File: config.mk
export PLATFORM = ihp-sg13g2
export DESIGN_NAME = alu_issue_stage_flat
export DESIGN_NICKNAME = d
export VERILOG_FILES = /design/src/rtl/alu_issue_stage_if.sv /design/src/rtl/alu_issue_stage.sv /design/src/flat_wrapper.sv
export SDC_FILE = /design/constraint.sdc
export NUM_CORES = 1
export LEC_CHECK = 0
export BUFFER_PORTS_ARGS = -buffer_cell sg13g2_buf_2
export CELL_PAD_IN_SITES_DETAIL_PLACEMENT = 0
export CELL_PAD_IN_SITES_GLOBAL_PLACEMENT = 1
export CORE_ASPECT_RATIO = 1.25
export CORE_MARGIN = 18
export CORE_UTILIZATION = 41
export DETAILED_ROUTE_END_ITERATION = 16
export HOLD_SLACK_MARGIN = 0.08
export PLACE_DENSITY = 0.95
export SETUP_SLACK_MARGIN = 0.2
export SYNTH_ARGS = -nofsm -noshare
export SYNTH_HDL_FRONTEND = slang
export SYNTH_SLANG_ARGS = --single-unit
File: constraint.sdc
create_clock -name CLK -period 2 [get_ports CLK]
set_input_delay 0.1 -clock CLK [delete_from_list [all_inputs] [get_ports CLK]]
set_output_delay 0.1 -clock CLK [all_outputs]
set_load 0.05 [all_outputs]
File: src/rtl/alu_issue_stage_if.sv
// Request bundle between the fetch/regfile side, the issue stage and EX.
// The issue stage uses the master view; the surrounding environment uses the slave view.
interface alu_issue_stage_if;
  logic        IN_VALID;
  logic        IN_READY;
  logic [31:0] INSTR;
  logic [31:0] PC;
  logic [31:0] RS1_DATA;
  logic [31:0] RS2_DATA;
  logic        OUT_VALID;
  logic        OUT_READY;
  logic [31:0] DATA1;
  logic [31:0] DATA2;
  logic [4:0]  SELECT;
  logic        ILLEGAL;

  modport master (
    input  IN_VALID, INSTR, PC, RS1_DATA, RS2_DATA, OUT_READY,
    output IN_READY, OUT_VALID, DATA1, DATA2, SELECT, ILLEGAL
  );

  modport slave (
    output IN_VALID, INSTR, PC, RS1_DATA, RS2_DATA, OUT_READY,
    input  IN_READY, OUT_VALID, DATA1, DATA2, SELECT, ILLEGAL
  );
endinterface

File: src/rtl/alu_issue_stage.sv
// RV32IM decode/issue stage: decodes, selects ALU operands and SELECT code, and
// holds multiply/divide requests back for MULDIV_CYCLES before offering them to EX.
module alu_issue_stage #(
  parameter int MULDIV_CYCLES = 3
) (
  input  logic              CLK,
  input  logic              RESET,
  input  logic              FLUSH,
  alu_issue_stage_if.master bus
);
  localparam int CNT_W = (MULDIV_CYCLES > 1) ? $clog2(MULDIV_CYCLES) : 1;
  localparam logic [CNT_W-1:0] CNT_LOAD = CNT_W'(MULDIV_CYCLES - 1);
  localparam logic [CNT_W-1:0] CNT_ONE  = CNT_W'(1);

  localparam logic [6:0] OPC_OP     = 7'b0110011;
  localparam logic [6:0] OPC_OP_IMM = 7'b0010011;
  localparam logic [6:0] OPC_LUI    = 7'b0110111;
  localparam logic [6:0] OPC_AUIPC  = 7'b0010111;
  localparam logic [6:0] OPC_LOAD   = 7'b0000011;
  localparam logic [6:0] OPC_STORE  = 7'b0100011;
  localparam logic [6:0] OPC_BRANCH = 7'b1100011;

  localparam logic [4:0] SEL_ADD  = 5'b00000;
  localparam logic [4:0] SEL_SUB  = 5'b00001;
  localparam logic [4:0] SEL_AND  = 5'b00010;
  localparam logic [4:0] SEL_OR   = 5'b00011;
  localparam logic [4:0] SEL_XOR  = 5'b00100;
  localparam logic [4:0] SEL_SLL  = 5'b00101;
  localparam logic [4:0] SEL_SRL  = 5'b00110;
  localparam logic [4:0] SEL_SRA  = 5'b00111;
  localparam logic [4:0] SEL_SLT  = 5'b10000;
  localparam logic [4:0] SEL_SLTU = 5'b10001;

  typedef enum logic [1:0] {
    S_EMPTY = 2'd0,
    S_WAIT  = 2'd1,
    S_FULL  = 2'd2
  } state_t;

  function automatic logic [4:0] base_select(input logic [2:0] f3);
    case (f3)
      3'b000:  base_select = SEL_ADD;
      3'b001:  base_select = SEL_SLL;
      3'b010:  base_select = SEL_SLT;
      3'b011:  base_select = SEL_SLTU;
      3'b100:  base_select = SEL_XOR;
      3'b101:  base_select = SEL_SRL;
      3'b110:  base_select = SEL_OR;
      default: base_select = SEL_AND;
    endcase
  endfunction

  logic [6:0]  opcode;
  logic [2:0]  funct3;
  logic [6:0]  funct7;
  logic [31:0] imm_i;
  logic [31:0] imm_s;
  logic [31:0] imm_u;
  logic [31:0] shamt;

  assign opcode = bus.INSTR[6:0];
  assign funct3 = bus.INSTR[14:12];
  assign funct7 = bus.INSTR[31:25];
  assign imm_i  = {{20{bus.INSTR[31]}}, bus.INSTR[31:20]};
  assign imm_s  = {{20{bus.INSTR[31]}}, bus.INSTR[31:25], bus.INSTR[11:7]};
  assign imm_u  = {bus.INSTR[31:12], 12'b0};
  assign shamt  = {27'b0, bus.INSTR[24:20]};

  logic [31:0] dec_data1;
  logic [31:0] dec_data2;
  logic [4:0]  dec_select;
  logic        dec_illegal;
  logic        dec_muldiv;

  always_comb begin
    dec_illegal = 1'b1;
    dec_select  = SEL_ADD;
    dec_data1   = '0;
    dec_data2   = '0;
    case (opcode)
      OPC_OP: begin
        if (funct7 == 7'b0000000) begin
          dec_illegal = 1'b0;
          dec_select  = base_select(funct3);
        end else if (funct7 == 7'b0100000 && funct3 == 3'b000) begin
          dec_illegal = 1'b0;
          dec_select  = SEL_SUB;
        end else if (funct7 == 7'b0100000 && funct3 == 3'b101) begin
          dec_illegal = 1'b0;
          dec_select  = SEL_SRA;
        end else if (funct7 == 7'b0000001) begin
          // funct3 matches the muldiv SELECT low bits except MULHSU/MULHU, which swap
          dec_illegal = 1'b0;
          dec_select  = {2'b01, funct3[2], funct3[1], funct3[0] ^ (funct3[1] & ~funct3[2])};
        end
        if (!dec_illegal) begin
          dec_data1 = bus.RS1_DATA;
          dec_data2 = bus.RS2_DATA;
        end
      end
      OPC_OP_IMM: begin
        if (funct3 == 3'b001) begin
          if (funct7 == 7'b0000000) begin
            dec_illegal = 1'b0;
            dec_select  = SEL_SLL;
            dec_data2   = shamt;
          end
        end else if (funct3 == 3'b101) begin
          if (funct7 == 7'b0000000) begin
            dec_illegal = 1'b0;
            dec_select  = SEL_SRL;
            dec_data2   = shamt;
          end else if (funct7 == 7'b0100000) begin
            dec_illegal = 1'b0;
            dec_select  = SEL_SRA;
            dec_data2   = shamt;
          end
        end else begin
          dec_illegal = 1'b0;
          dec_select  = base_select(funct3);
          dec_data2   = imm_i;
        end
        if (!dec_illegal) begin
          dec_data1 = bus.RS1_DATA;
        end
      end
      OPC_LUI: begin
        dec_illegal = 1'b0;
        dec_data2   = imm_u;
      end
      OPC_AUIPC: begin
        dec_illegal = 1'b0;
        dec_data1   = bus.PC;
        dec_data2   = imm_u;
      end
      OPC_LOAD: begin
        dec_illegal = 1'b0;
        dec_data1   = bus.RS1_DATA;
        dec_data2   = imm_i;
      end
      OPC_STORE: begin
        dec_illegal = 1'b0;
        dec_data1   = bus.RS1_DATA;
        dec_data2   = imm_s;
      end
      OPC_BRANCH: begin
        dec_illegal = 1'b0;
        dec_select  = SEL_SUB;
        dec_data1   = bus.RS1_DATA;
        dec_data2   = bus.RS2_DATA;
      end
      default: begin
      end
    endcase
    dec_muldiv = !dec_illegal && (dec_select[4:3] == 2'b01);
  end

  state_t           state_q, state_d;
  logic [CNT_W-1:0] cnt_q, cnt_d;
  logic             out_valid_q, out_valid_d;
  logic [31:0]      data1_q, data1_d;
  logic [31:0]      data2_q, data2_d;
  logic [4:0]       select_q, select_d;
  logic             illegal_q, illegal_d;
  logic             in_ready;
  logic             accept;

  // Flush is applied last so it overrides any accept or WAIT countdown in the same cycle.
  always_comb begin
    state_d     = state_q;
    cnt_d       = cnt_q;
    out_valid_d = out_valid_q;
    data1_d     = data1_q;
    data2_d     = data2_q;
    select_d    = select_q;
    illegal_d   = illegal_q;
    in_ready    = 1'b0;
    accept      = 1'b0;

    case (state_q)
      S_EMPTY: begin
        in_ready = 1'b1;
        accept   = bus.IN_VALID;
      end
      S_WAIT: begin
        if (cnt_q == CNT_ONE || cnt_q == '0) begin
          state_d     = S_FULL;
          cnt_d       = '0;
          out_valid_d = 1'b1;
        end else begin
          cnt_d = cnt_q - CNT_ONE;
        end
      end
      S_FULL: begin
        in_ready = bus.OUT_READY;
        if (bus.OUT_READY) begin
          if (bus.IN_VALID) begin
            accept = 1'b1;
          end else begin
            state_d     = S_EMPTY;
            out_valid_d = 1'b0;
          end
        end
      end
      default: begin
        state_d     = S_EMPTY;
        out_valid_d = 1'b0;
      end
    endcase

    if (accept && !FLUSH) begin
      data1_d   = dec_data1;
      data2_d   = dec_data2;
      select_d  = dec_select;
      illegal_d = dec_illegal;
      if (dec_muldiv && MULDIV_CYCLES > 1) begin
        state_d     = S_WAIT;
        cnt_d       = CNT_LOAD;
        out_valid_d = 1'b0;
      end else begin
        state_d     = S_FULL;
        cnt_d       = '0;
        out_valid_d = 1'b1;
      end
    end

    if (FLUSH) begin
      state_d     = S_EMPTY;
      cnt_d       = '0;
      out_valid_d = 1'b0;
    end
  end

  always_ff @(posedge CLK or negedge RESET) begin
    if (!RESET) begin
      state_q     <= S_EMPTY;
      cnt_q       <= '0;
      out_valid_q <= 1'b0;
      data1_q     <= '0;
      data2_q     <= '0;
      select_q    <= SEL_ADD;
      illegal_q   <= 1'b0;
    end else begin
      state_q     <= state_d;
      cnt_q       <= cnt_d;
      out_valid_q <= out_valid_d;
      data1_q     <= data1_d;
      data2_q     <= data2_d;
      select_q    <= select_d;
      illegal_q   <= illegal_d;
    end
  end

  assign bus.IN_READY  = in_ready;
  assign bus.OUT_VALID = out_valid_q;
  assign bus.DATA1     = data1_q;
  assign bus.DATA2     = data2_q;
  assign bus.SELECT    = select_q;
  assign bus.ILLEGAL   = illegal_q;
endmodule

File: src/flat_wrapper.sv
// flat-port wrapper written by rule: the top's interface ports become plain ports
module alu_issue_stage_flat 
#(
  parameter int MULDIV_CYCLES = 3
)
  (CLK, RESET, FLUSH, bus_IN_VALID, bus_INSTR, bus_PC, bus_RS1_DATA, bus_RS2_DATA, bus_OUT_READY, bus_IN_READY, bus_OUT_VALID, bus_DATA1, bus_DATA2, bus_SELECT, bus_ILLEGAL);
  alu_issue_stage_if bus_i ();
  input  logic CLK;
  input  logic RESET;
  input  logic FLUSH;
  input wire logic [$bits(bus_i.IN_VALID)-1:0] bus_IN_VALID;
  input wire logic [$bits(bus_i.INSTR)-1:0] bus_INSTR;
  input wire logic [$bits(bus_i.PC)-1:0] bus_PC;
  input wire logic [$bits(bus_i.RS1_DATA)-1:0] bus_RS1_DATA;
  input wire logic [$bits(bus_i.RS2_DATA)-1:0] bus_RS2_DATA;
  input wire logic [$bits(bus_i.OUT_READY)-1:0] bus_OUT_READY;
  output wire logic [$bits(bus_i.IN_READY)-1:0] bus_IN_READY;
  output wire logic [$bits(bus_i.OUT_VALID)-1:0] bus_OUT_VALID;
  output wire logic [$bits(bus_i.DATA1)-1:0] bus_DATA1;
  output wire logic [$bits(bus_i.DATA2)-1:0] bus_DATA2;
  output wire logic [$bits(bus_i.SELECT)-1:0] bus_SELECT;
  output wire logic [$bits(bus_i.ILLEGAL)-1:0] bus_ILLEGAL;
  assign bus_i.IN_VALID = bus_IN_VALID;
  assign bus_i.INSTR = bus_INSTR;
  assign bus_i.PC = bus_PC;
  assign bus_i.RS1_DATA = bus_RS1_DATA;
  assign bus_i.RS2_DATA = bus_RS2_DATA;
  assign bus_i.OUT_READY = bus_OUT_READY;
  assign bus_IN_READY = bus_i.IN_READY;
  assign bus_OUT_VALID = bus_i.OUT_VALID;
  assign bus_DATA1 = bus_i.DATA1;
  assign bus_DATA2 = bus_i.DATA2;
  assign bus_SELECT = bus_i.SELECT;
  assign bus_ILLEGAL = bus_i.ILLEGAL;
  alu_issue_stage #(.MULDIV_CYCLES(MULDIV_CYCLES)) u_core (.CLK(CLK), .RESET(RESET), .FLUSH(FLUSH), .bus(bus_i));
endmodule
======== Word level (Yosys, flattened, before mapping) ========
Index checks and enable logic that the tools add are counted.
cells by class
  $lt $le $gt $ge ......................... 0
  muxes and demuxes ....................... 57
  $mul .................................... 0
  add/subtract/negate cells ............... 1
  shifts and indexed selects .............. 0
  divide/modulo/power cells ............... 0
  bitwise gates (word level) .............. 3
  reductions and logical operators ........ 16
  equality and inequality tests ........... 23
operators with widths
  kind                  count
  $mux W32              6
  $pmux W32 S6          1
  $pmux W32 S4          1
  $mux W5               8
  $pmux W5 S7           1
  $eq A7 B6 Y1 const B  4
  $pmux W5 S5           1
  $mux W2               11
  $mux W1               19
  $pmux W5 S3           1
  $eq A7 B5 Y1 const B  2
  $eq A3 B3 Y1 const B  3
  $ne A4 B3 Y1 const B  2
  $eq A7 B1 Y1 const B  1
  $eq A7 B2 Y1 const B  1
  $eq A7 B7 Y1 const B  1
  $logic_not A7 Y1      1
  $eq A2 B1 Y1 const B  3
  $eq A3 B2 Y1 const B  2
  $mux W3               2
  $pmux W1 S3           2
  $pmux W2 S3           1
  $reduce_or A5 Y1      1
  $logic_and A1 B1 Y1   4
  18 further kinds      21
word-level totals
  register bits after elaboration ......... 75
  memories ................................ 0
  input port bits ......................... 133
  RAM bits ................................ 0
  word-level logic and storage cells ...... 107
  bits in latches ......................... 0
  bits in read-only memories .............. 0

======== Logic depth before layout (Yosys ltp) ========
Gate-level depths: netlist (run 1).
  depth in word-level cells ............... 13
  gate-level depth with buffers ........... 8
  depth with buffers taken out ............ 5

======== Worst setup path before layout (run 1) ========
Ideal clock, no wire load.
  path kind ............................... register -> register
  start ................................... register u_core.bus.OUT_VALID (netlist name)
  end ..................................... register u_core.data1_q[10] (netlist: u_core.bus.DATA1[10])
  cell stages (with the launch flop) ...... 7
  path slack .............................. 697 ps
  required time ........................... 1878 ps
  data arrival time ....................... 1182 ps
  cell sequence ........................... dfrbpq_1 nor2b_2 or3_1 buf_4 nor4_2 buf_8 a21oi_2
RTL lines
  element               line                    text
  to (signal assigned)  alu_issue_stage.sv:247  data1_q <= data1_d;
  to (decl)             alu_issue_stage.sv:161  logic [31:0] data1_q, data1_d;

==> results of run 1 <==
layout by cell type (no fill, tap or decap), types with 4 or more instances in the layout:
cell type      netlist  final
and2_1              22     22
nand3_1             31     31
inv_1               36     42
nor3_1              26     25
nand2_2             23     23
buf_16               0     16
nand2_1             30     30
a221oi_1             8      8
dfrbpq_1            74     74
a21oi_2             30     30
nor3_2               4      5
nand4_1              6      6
nor2b_1              9      9
buf_2               12    216
a21o_1              33     33
a21oi_1             15     15
dlygate4sd3_1        0     96
nor4_2               4      4
nand2b_1             6      6
nor2_1              81     81
a22oi_1             36     36
buf_1               14     58
o21ai_1             21     21
timing repair:
action,4_1_cts,5_1_grt
setup buffers,0,4
hold buffers,81,15
endpoints found under the setup margin,0,8
gates resized for setup,0,3
endpoints found under the hold margin,69,16
state kept, by name (all words and copies together) (netlist names):
name,count
u_core.bus.SELECT,5
u_core.bus.DATA1,32
u_core.bus.DATA2,32
u_core.bus.ILLEGAL,1
u_core.state_q,1
u_core.bus.OUT_VALID,1
u_core.cnt_q,2
per-layer routing:
| metal | wire length, um | up-vias | track usage |
|---|---|---|---|
| Metal2 | 13440 | 2533 | 0.2557 |
| Metal4 | 936 | 2 | 0 |
| Metal1 | - | 2635 | - |
| Metal3 | 11470 | 171 | 0.1654 |
| Metal5 | 50 | - | 0 |
critical path: stages, from the launching register on:
cell and delay, ns:
dfrbpq_1 0.20, nor2b_2 0.17, or3_1 0.17, buf_1 0.16
buf_1 0.17, buf_1 0.17, a221oi_1 0.08, dlygate4sd3_1 0.43
a22oi_1 0.08
report_power, final:
part,internal (W),switching [W]
Sequential,0.00220,0.0000664
Clock,0.00120,0.000503
Combinational,0.000395,0.000599
how the worst max path moves through the flow:
stage,from,endpoint,cells after the start
after detailed placement,bus_INSTR[1],u_core.bus.DATA2[18],7
final,u_core.bus.OUT_VALID,u_core.bus.DATA2[0],8
after CTS,bus_INSTR[31],u_core.bus.DATA2[10],9
after floorplan,u_core.bus.OUT_VALID,u_core.bus.DATA1[10],6
after global placement,bus_INSTR[1],u_core.bus.DATA2[31],8
after global routing,u_core.bus.OUT_VALID,u_core.bus.DATA2[0],8
logic make-up (layout without fill, tap and decap cells):
| family | Yosys count | count (layout) | synth area share |
|---|---|---|---|
| and+or+nand+nor | 250 | 250 | 0.2705 |
| DFF | 74 | 74 | 0.4401 |
| buffers and inverters | 76 | 431 | 0.08105 |
| AOI/OAI and AO/OA | 143 | 143 | 0.2049 |
| xor gates and xnor gates | 2 | 2 | 0.003524 |
synthesized netlist by cell type:
| cell | n | share of area |
|---|---|---|
| a21oi_1 | 15 | 0.017 |
| a21oi_2 | 30 | 0.053 |
| nor2b_1 | 9 | 0.0099 |
| nor3_2 | 4 | 0.0079 |
| xor2_1 | 1 | 0.0018 |
| xnor2_1 | 1 | 0.0018 |
| a22oi_1 | 36 | 0.047 |
| nand2b_1 | 6 | 0.0066 |
| buf_1 | 14 | 0.012 |
| and2_1 | 22 | 0.024 |
| nand2b_2 | 2 | 0.0035 |
| nand4_1 | 6 | 0.0079 |
| buf_8 | 8 | 0.023 |
| buf_4 | 4 | 0.0070 |
| inv_2 | 2 | 0.0018 |
| nor2b_2 | 2 | 0.0031 |
| o21ai_1 | 21 | 0.023 |
| a221oi_1 | 8 | 0.014 |
| or3_1 | 1 | 0.0015 |
| nor3_1 | 26 | 0.029 |
| buf_2 | 12 | 0.013 |
| nand3_1 | 31 | 0.034 |
| and3_1 | 2 | 0.0031 |
| nand2_2 | 23 | 0.030 |
| or2_1 | 1 | 0.0011 |
| nor2_1 | 81 | 0.071 |
| a21o_1 | 33 | 0.051 |
| nor4_2 | 4 | 0.011 |
| dfrbpq_1 | 74 | 0.44 |
| nand2_1 | 30 | 0.026 |
| inv_1 | 36 | 0.024 |
per-stage QoR:
step / area (sq um) / hold slack, ns / std cells / power [W] / setup slack (ns)
after global placement: 10130 / 0.2555 / 777 / 0.003121 / 0.4965
after detailed placement: 10130 / 0.2655 / 777 / 0.003143 / 0.4123
after CTS: 12230 / 0.08089 / 881 / 0.004961 / 0.2125
after floorplan: 8239 / 0.1527 / 545 / 0.002808 / 0.6966
after global routing: 12520 / 0.08518 / 900 / 0.005129 / 0.1005
final: 12520 / 0.09989 / 900 / 0.004970 / 0.2266
final cells by class:
class,count,area share
multi-input combinational,395,0.3158
sequential,74,0.2896
timing repair buffer,370,0.3154
clock inverter,6,0.002609
clock buffer,17,0.05985
inverter,38,0.01681
==> flow_summary_export.csv, run 1 <==
group,metric,value,unit
critical_path,timing_worst_setup_path_type,"register to register",
timing,rsz0062_at_grt,"true",
clock_network,cts-root-buf,"buf_8",
cells_and_area,regArea,3625,sq um
clock_network,cts_inserted_buffers,17,
grt,grt_use_total,0.1031,
hold_path,min_delay_path_depth,4,
route,drt_iter0_drc,361,
logic_synthesis,ys_seq_area_frac,0.4401,
grt,antenna_found_initial,0,
timing,finalHoldViolCount,0,
critical_path,r2r_slack,0.23,ns
outcome,status,"complete, but fails checks",
floorplanning,die_h,194.5,um
timing,maxSlewViolCount,0,
route,drc,0,
clock_network,cts_buffer_depth,2,
timing,worst_pin_slew,0.4342,ns
cells_and_area,nNetsFinal,1029,
timing,setup_viol,0,
floorplanning,ios,205,
clock_network,clock_latency,0.29,ns
logic_synthesis,synth_area_per_cell,15.12,sq um
critical_path,r2r-start,"u_core.bus.OUT_VALID",
critical_path,critical_path_required,2.16,ns
critical_path,arrival,1.93,ns
floorplanning,rows,41,
clock_network,cts_tree,"built",
logic_synthesis,synthCells,545,
power_and_ir_drop,power_density,397.0,nW/um^2
route,routed_wl,25.89,mm
placed_design,dpl.hpwl,19.04,mm
timing,period_minus_slack,1.773,ns
route,first_pass_iters,5,
cells_and_area,fin_util,0.6399,
logic_synthesis,synthesis.nets,678,
hold_path,worstHoldStart,"bus_RS1_DATA[23]",
route,via_count,5341,
clock_network,htree_num_levels,4,
timing,finalCritPeriodShare,0.8867,
floorplanning,initial_core_util,0.4211,
critical_path,setup.worst_path.start_class,"register",
hold_path,whs_endpoint,"u_core.bus.DATA1[23]",
critical_path,reg2reg_depth,8,
critical_path,cp-end-kind,"register",
timing,fmax,563.9,MHz
timing,fin_setup_tns,0,ns
logic_synthesis,ys_types,31,
floorplanning,fp.dieW,162.8,um
floorplanning,tap_cells,0,
clock_network,cts.clk_slew.worst_paths,0.03,ns
clock_network,cts_sinks,74,
route,vias_per_cell,5.934,
grt,grt_pass1_wl,37.38,mm
logic_synthesis,ys_ff_latch,74,
power_and_ir_drop,p_leak,557.0,nW
floorplanning,die_area,31660,sq um
timing,drv_fanout,1,
floorplanning,coreArea,19560,sq um
route,wl_per_cell,28.77,um
timing,skew,0.009014,ns
logic_synthesis,yosysWarnings,1,
critical_path,r2r_end,"u_core.bus.DATA2[0]",
cells_and_area,areaGrowthSynthToFinish,51.95,%
timing,relSlewSlack,0.8268,
placed_design,io_buffers,204,
grt,grt_pass1_vias,5356,
placed_design,globalplace.congestion,0.5959,
cells_and_area,antennaDiodeCount,0,
route,drt.antenna.violating_nets,0,
cells_and_area,drive_gt1_frac,0.3344,
outcome,violations,"max-fanout violations",
grt,grt_start_max_net_pins,17,
flow_run,maxCapViolCount,0,
hold_path,min_path_type,"primary input to register",
logic_synthesis,syn_area,8239,sq um
critical_path,cp_max_fo,7,
cells_and_area,n_fill_cell,929,
cells_and_area,multi_input_area,3954,sq um
grt,grt_overflow,0,
power_and_ir_drop,vdd_ir_drop_max,0.01232,V
Note: power is estimated with default switching activity, not from simulation.
==> run 2: changes to the inputs <==
--- a/config.mk
+++ b/config.mk
@@ -14,6 +14,7 @@
 export DETAILED_ROUTE_END_ITERATION = 16
 export HOLD_SLACK_MARGIN = 0.08
 export PLACE_DENSITY = 0.95
+export RECOVER_POWER = 100
 export SETUP_SLACK_MARGIN = 0.2
 export SYNTH_ARGS = -nofsm -noshare
 export SYNTH_HDL_FRONTEND = slang
==> flow_summary_export.csv, run 2 (same netlist as run 1, synthesis figures left out) <==
group,metric,value,unit
critical_path,r2r_end,"u_core.bus.DATA2[0]",
power_and_ir_drop,p_leak,558.6,nW
floorplanning,coreArea,19560,sq um
timing,fmax,567.4,MHz
cells_and_area,nNetsFinal,1029,
route,wl_per_cell,28.72,um
clock_network,cts.clk_slew.worst_paths,0.03,ns
clock_network,cts_tree,"built",
clock_network,cts_buffer_depth,2,
power_and_ir_drop,vdd_ir_drop_max,0.01229,V
route,vias_per_cell,5.942,
outcome,violations,"max-fanout violations",
timing,period_minus_slack,1.762,ns
floorplanning,die_h,194.5,um
power_and_ir_drop,p_comb_frac,0.191,
placed_design,globalplace.congestion,0.5959,
critical_path,r2r_slack,0.25,ns
floorplanning,rows,41,
timing,finalHoldViolCount,0,
timing,setup_viol,0,
outcome,status,"complete, but fails checks",
critical_path,startpoint,"bus_INSTR[31]",
clock_network,cts_inserted_buffers,17,
critical_path,setup.worst_path.start_class,"primary input",
route,drt.antenna.violating_nets,0,
critical_path,r2r-start,"u_core.bus.OUT_VALID",
timing,relSlewSlack,0.8242,
clock_network,clock_latency,0.29,ns
placed_design,pre_cts_slack,0.4123,ns
power_and_ir_drop,power_frac_clock,0.348,
critical_path,critical_path_required,2.16,ns
power_and_ir_drop,p_seq_frac,0.462,
timing,drv_fanout,1,
floorplanning,die_area,31660,sq um
power_and_ir_drop,power_density,402.1,nW/um^2
timing,fin_setup_tns,0,ns
grt,grt_overflow,0,
floorplanning,initial_core_util,0.4211,
clock_network,cts-root-buf,"buf_8",
route,via_count,5348,
critical_path,timing_worst_setup_path_type,"primary input to register",
cells_and_area,final_cells,900,
power_and_ir_drop,switching_share,0.2351,
critical_path,arrival,1.92,ns
clock_network,cts_sinks,74,
critical_path,cp_max_fo,5,
placed_design,place_area,10130,sq um
grt,grt_pass1_wl,37.38,mm
timing,maxSlewViolCount,0,
grt,grt_pass1_vias,5356,
timing,skew,0.009604,ns
grt,grt_use_total,0.1031,
cells_and_area,areaGrowthSynthToFinish,48.18,%
floorplanning,tap_cells,0,
grt,antenna_found_initial,0,
hold_path,min_path_type,"primary input to register",
cells_and_area,layout_common_cells,"137 x buf_2, 137 x buf_1, 96 x dlygate4sd3_1",
route,drc,0,
critical_path,cp-end-kind,"register",
timing,worst_pin_slew,0.4408,ns
critical_path,reg2reg_depth,8,
route,first_pass_iters,5,
placed_design,dpl.hpwl,19.04,mm
cells_and_area,antennaDiodeCount,0,
route,drt_iter0_drc,417,
cells_and_area,drive_gt1_frac,0.2167,
cells_and_area,fin_util,0.6240,
floorplanning,ios,205,
timing,finalCritPeriodShare,0.8812,
timing,setup_slack,0.2376,ns
placed_design,io_buffers,204,
flow_run,maxCapViolCount,0,
clock_network,htree_num_levels,4,
placed_design,placed_cells,777,
route,routed_wl,25.85,mm
floorplanning,fp.dieW,162.8,um
grt,grt_start_max_net_pins,17,
power_and_ir_drop,switchingPower,0.001154,W
critical_path,endpoint,"u_core.bus.DATA2[0]",
power_and_ir_drop,p_int,0.003754,W
timing,rsz0062_at_grt,"true",
cells_and_area,fin_area,12210,sq um
[run 2: changes by cell type in the layout (fill, tap and decap cells not counted)]
cell     before  now
nor3_1       25   27
a21oi_2      30    8
nor4_2        4    1
a21oi_1      15   37
buf_2       216  137
nor4_1        0    3
buf_1        58  137
nor3_2        5    3
[run 2: power by group through the flow]
stage / Combinational, W / Clock [W] / Sequential (W)
2_1_floorplan: 0.000257 / 0 / 0.00255
3_3_place_gp: 0.000842 / 0 / 0.00228
3_5_place_dp: 0.000862 / 0 / 0.00228
4_1_cts: 0.000958 / 0.00173 / 0.00227
5_1_grt: 0.000996 / 0.00179 / 0.00228
6_report: 0.000935 / 0.00171 / 0.00227
[run 2: layout make-up]
type / instances / area (sq um)
clock buffers: 17 / 749.3
clock inverters: 6 / 32.66
fillers: 1006 / 7356
inverters: 38 / 210.5
multi-input cells: 395 / 3787
flip-flops and latches: 74 / 3625
repair buffers: 370 / 3805
[run 2: stage by stage]
step | total power [W] | hold slack (ns)
2_1_floorplan | 0.002808 | 0.1527
5_1_grt | 0.005069 | 0.08518
4_1_cts | 0.004961 | 0.08089
3_3_place_gp | 0.003121 | 0.2555
6_report | 0.004909 | 0.09383
3_5_place_dp | 0.003143 | 0.2655
[run 2: critical path: stages]
cell           delay, ns
dlygate4sd3_1       0.37
buf_1               0.12
nor3_1              0.17
nand3_1             0.17
a21oi_1             0.29
a221oi_1            0.18
dlygate4sd3_1       0.43
a22oi_1             0.08
[run 2: timing repair]
action / CTS / global route
endpoints found under the hold margin: 69 / 16
gates resized for setup: 0 / 3
hold buffers: 81 / 15
setup endpoints to repair: 0 / 8
setup buffers: 0 / 4
[run 2: worst min-delay path by stage]
stage                           from                    to  cells after the start
floorplan                      FLUSH  u_core.bus.OUT_VALID                      1
global placement               FLUSH  u_core.bus.OUT_VALID                      2
detailed placement             FLUSH       u_core.cnt_q[0]                      2
CTS                  bus_RS1_DATA[1]   u_core.bus.DATA1[1]                      4
global route         bus_RS1_DATA[3]   u_core.bus.DATA1[3]                      4
finish              bus_RS1_DATA[20]  u_core.bus.DATA1[20]                      4
[run 2: metal layers]
| metal | global-route usage | vias up | routed length [um] |
|---|---|---|---|
| Metal1 | - | 2635 | - |
| Metal2 | 0.2557 | 2531 | 13220 |
| Metal3 | 0.1654 | 177 | 11560 |
| Metal4 | 0 | 5 | 1056 |
| Metal5 | 0 | - | 19 |
==> run 3: changes to the inputs <==
--- a/config.mk
+++ b/config.mk
@@ -10,7 +10,7 @@
 export CELL_PAD_IN_SITES_GLOBAL_PLACEMENT = 1
 export CORE_ASPECT_RATIO = 1.25
 export CORE_MARGIN = 18
-export CORE_UTILIZATION = 41
+export CORE_UTILIZATION = 40
 export DETAILED_ROUTE_END_ITERATION = 16
 export HOLD_SLACK_MARGIN = 0.08
 export PLACE_DENSITY = 0.95
==> flow_summary_export.csv, run 3 (same netlist as run 1, synthesis figures left out) <==
group,metric,value,unit
cells_and_area,final_cells,890,
floorplanning,die_area,32290,sq um
timing,drv_fanout,1,
clock_network,cts_sinks,74,
power_and_ir_drop,power_density,406.2,nW/um^2
hold_path,worstHoldStart,"bus_RS1_DATA[14]",
cells_and_area,antennaDiodeCount,0,
timing,period_minus_slack,1.775,ns
timing,relSlewSlack,0.8386,
route,via_count,5252,
critical_path,startpoint,"bus_INSTR[29]",
clock_network,cts-root-buf,"buf_8",
hold_path,min_path_type,"primary input to register",
cells_and_area,final_common_cell,"buf_1",
timing,setup_viol,0,
floorplanning,coreArea,20270,sq um
clock_network,cts_buffer_depth,2,
critical_path,cp-end-kind,"register",
hold_path,whs_endpoint,"u_core.bus.DATA1[14]",
grt,grt_use_total,0.1073,
timing,hold_slack,0.09203,ns
grt,grt_start_max_net_pins,17,
timing,finalCritPeriodShare,0.8875,
route,wl_per_cell,28.76,um
route,vias_per_cell,5.901,
timing,maxSlewViolCount,0,
grt,antenna_found_initial,0,
cells_and_area,n_fill_cell,1131,
placed_design,io_buffers,204,
hold_path,min_delay_path_depth,4,
placed_design,dpl.hpwl,19.04,mm
critical_path,arrival,1.95,ns
critical_path,critical_path_required,2.17,ns
cells_and_area,fin_util,0.5960,
cells_and_area,nNetsFinal,1019,
clock_network,htree_num_levels,4,
clock_network,cts_inserted_buffers,17,
floorplanning,ios,205,
floorplanning,die_h,196.5,um
critical_path,r2r_end,"u_core.bus.DATA2[1]",
route,drt.antenna.violating_nets,0,
critical_path,reg2reg_depth,8,
cells_and_area,layout_common_cells,"138 x buf_1, 136 x buf_2, 86 x dlygate4sd3_1",
critical_path,r2r_slack,0.28,ns
critical_path,timing_worst_setup_path_type,"primary input to register",
timing,finalHoldViolCount,0,
route,drt_iter0_drc,301,
floorplanning,rows,42,
floorplanning,fp.dieW,164.4,um
timing,worst_pin_slew,0.4046,ns
cells_and_area,regArea,3625,sq um
floorplanning,initial_core_util,0.4065,
cells_and_area,areaGrowthSynthToFinish,46.62,%
route,routed_wl,25.60,mm
grt,grt_pass1_vias,5335,
grt,grt_pass1_wl,38.70,mm
route,first_pass_iters,5,
placed_design,globalplace.congestion,0.6037,
outcome,violations,"max-fanout violations",
clock_network,clock_latency,0.29,ns
timing,skew,0.001808,ns
critical_path,setup.worst_path.start_class,"primary input",
power_and_ir_drop,vdd_ir_drop_max,0.008274,V
critical_path,cp_max_fo,6,
placed_design,placed_cells,779,
power_and_ir_drop,p_leak,598.7,nW
outcome,status,"complete, but fails checks",
clock_network,cts.clk_slew.worst_paths,0.03,ns
timing,rsz0062_at_grt,"true",
timing,fmax,563.4,MHz
clock_network,cts_tree,"built",
floorplanning,tap_cells,0,
route,drc,0,
power_and_ir_drop,p_total,0.004907,W
cells_and_area,multi_input_area,3823,sq um
critical_path,r2r-start,"u_core.bus.OUT_VALID",
cells_and_area,drive_gt1_frac,0.2225,
timing,fin_setup_tns,0,ns
flow_run,maxCapViolCount,0,
grt,grt_overflow,0,
==> run 3: cell count changes in the layout (fill, tap and decap cells not counted), sizes merged <==
cell         before  now
dlygate4sd3      96   86
==> run 3: where the power goes <==
part	switching (W)	internal (W)
Clock	0.000502	0.00120
Combinational	0.000582	0.000349
Sequential	0.0000676	0.00220
==> run 3: worst max-delay path: stages <==
cell and delay, ns:
dlygate4sd3_1 0.37, buf_1 0.11, nor2_1 0.15, nand3_1 0.12
o21ai_1 0.11, buf_2 0.14, buf_1 0.11, nand2_1 0.19
o21ai_1 0.15, dlygate4sd3_1 0.40
==> run 3: what timing repair did <==
item	in CTS	in global routing
setup buffers	0	2
setup endpoints to repair	0	6
resized for setup	0	3
endpoints found under the hold margin	75	1
hold buffers	85	1
==> run 3: layout make-up <==
type                            instances  share of cell area
Inverter                               38             0.01742
Multi-Input combinational cell        395              0.3165
Sequential cell                        74              0.3001
Clock inverter                          6            0.002704
Timing Repair Buffer                  360              0.3013
Clock buffer                           17             0.06203
==> run 3: worst max path at each step <==
stage               depth (start not counted)              endpoint
floorplan                                   6  u_core.bus.DATA1[10]
global placement                            8   u_core.bus.DATA2[5]
detailed placement                          8   u_core.bus.DATA2[8]
CTS                                         9   u_core.bus.DATA2[2]
global route                               10  u_core.bus.DATA2[10]
finish                                     10  u_core.bus.DATA2[10]
==> run 3: metal layers <==
metal   vias up  wire length [um]  global-route usage
Metal1     2616                 -                   -
Metal2     2462             12930              0.2652
Metal3      174             11460              0.1670
Metal4        0              1205            0.007048
Metal5        -                 0                   0
==> run 3: per-stage QoR <==
step | area [sq um] | setup WS (ns)
detailed placement | 10130 | 0.4633
finish | 12080 | 0.2251
CTS | 12300 | 0.2043
global placement | 10130 | 0.5348
global route | 12080 | 0.1126
floorplan | 8239 | 0.6966
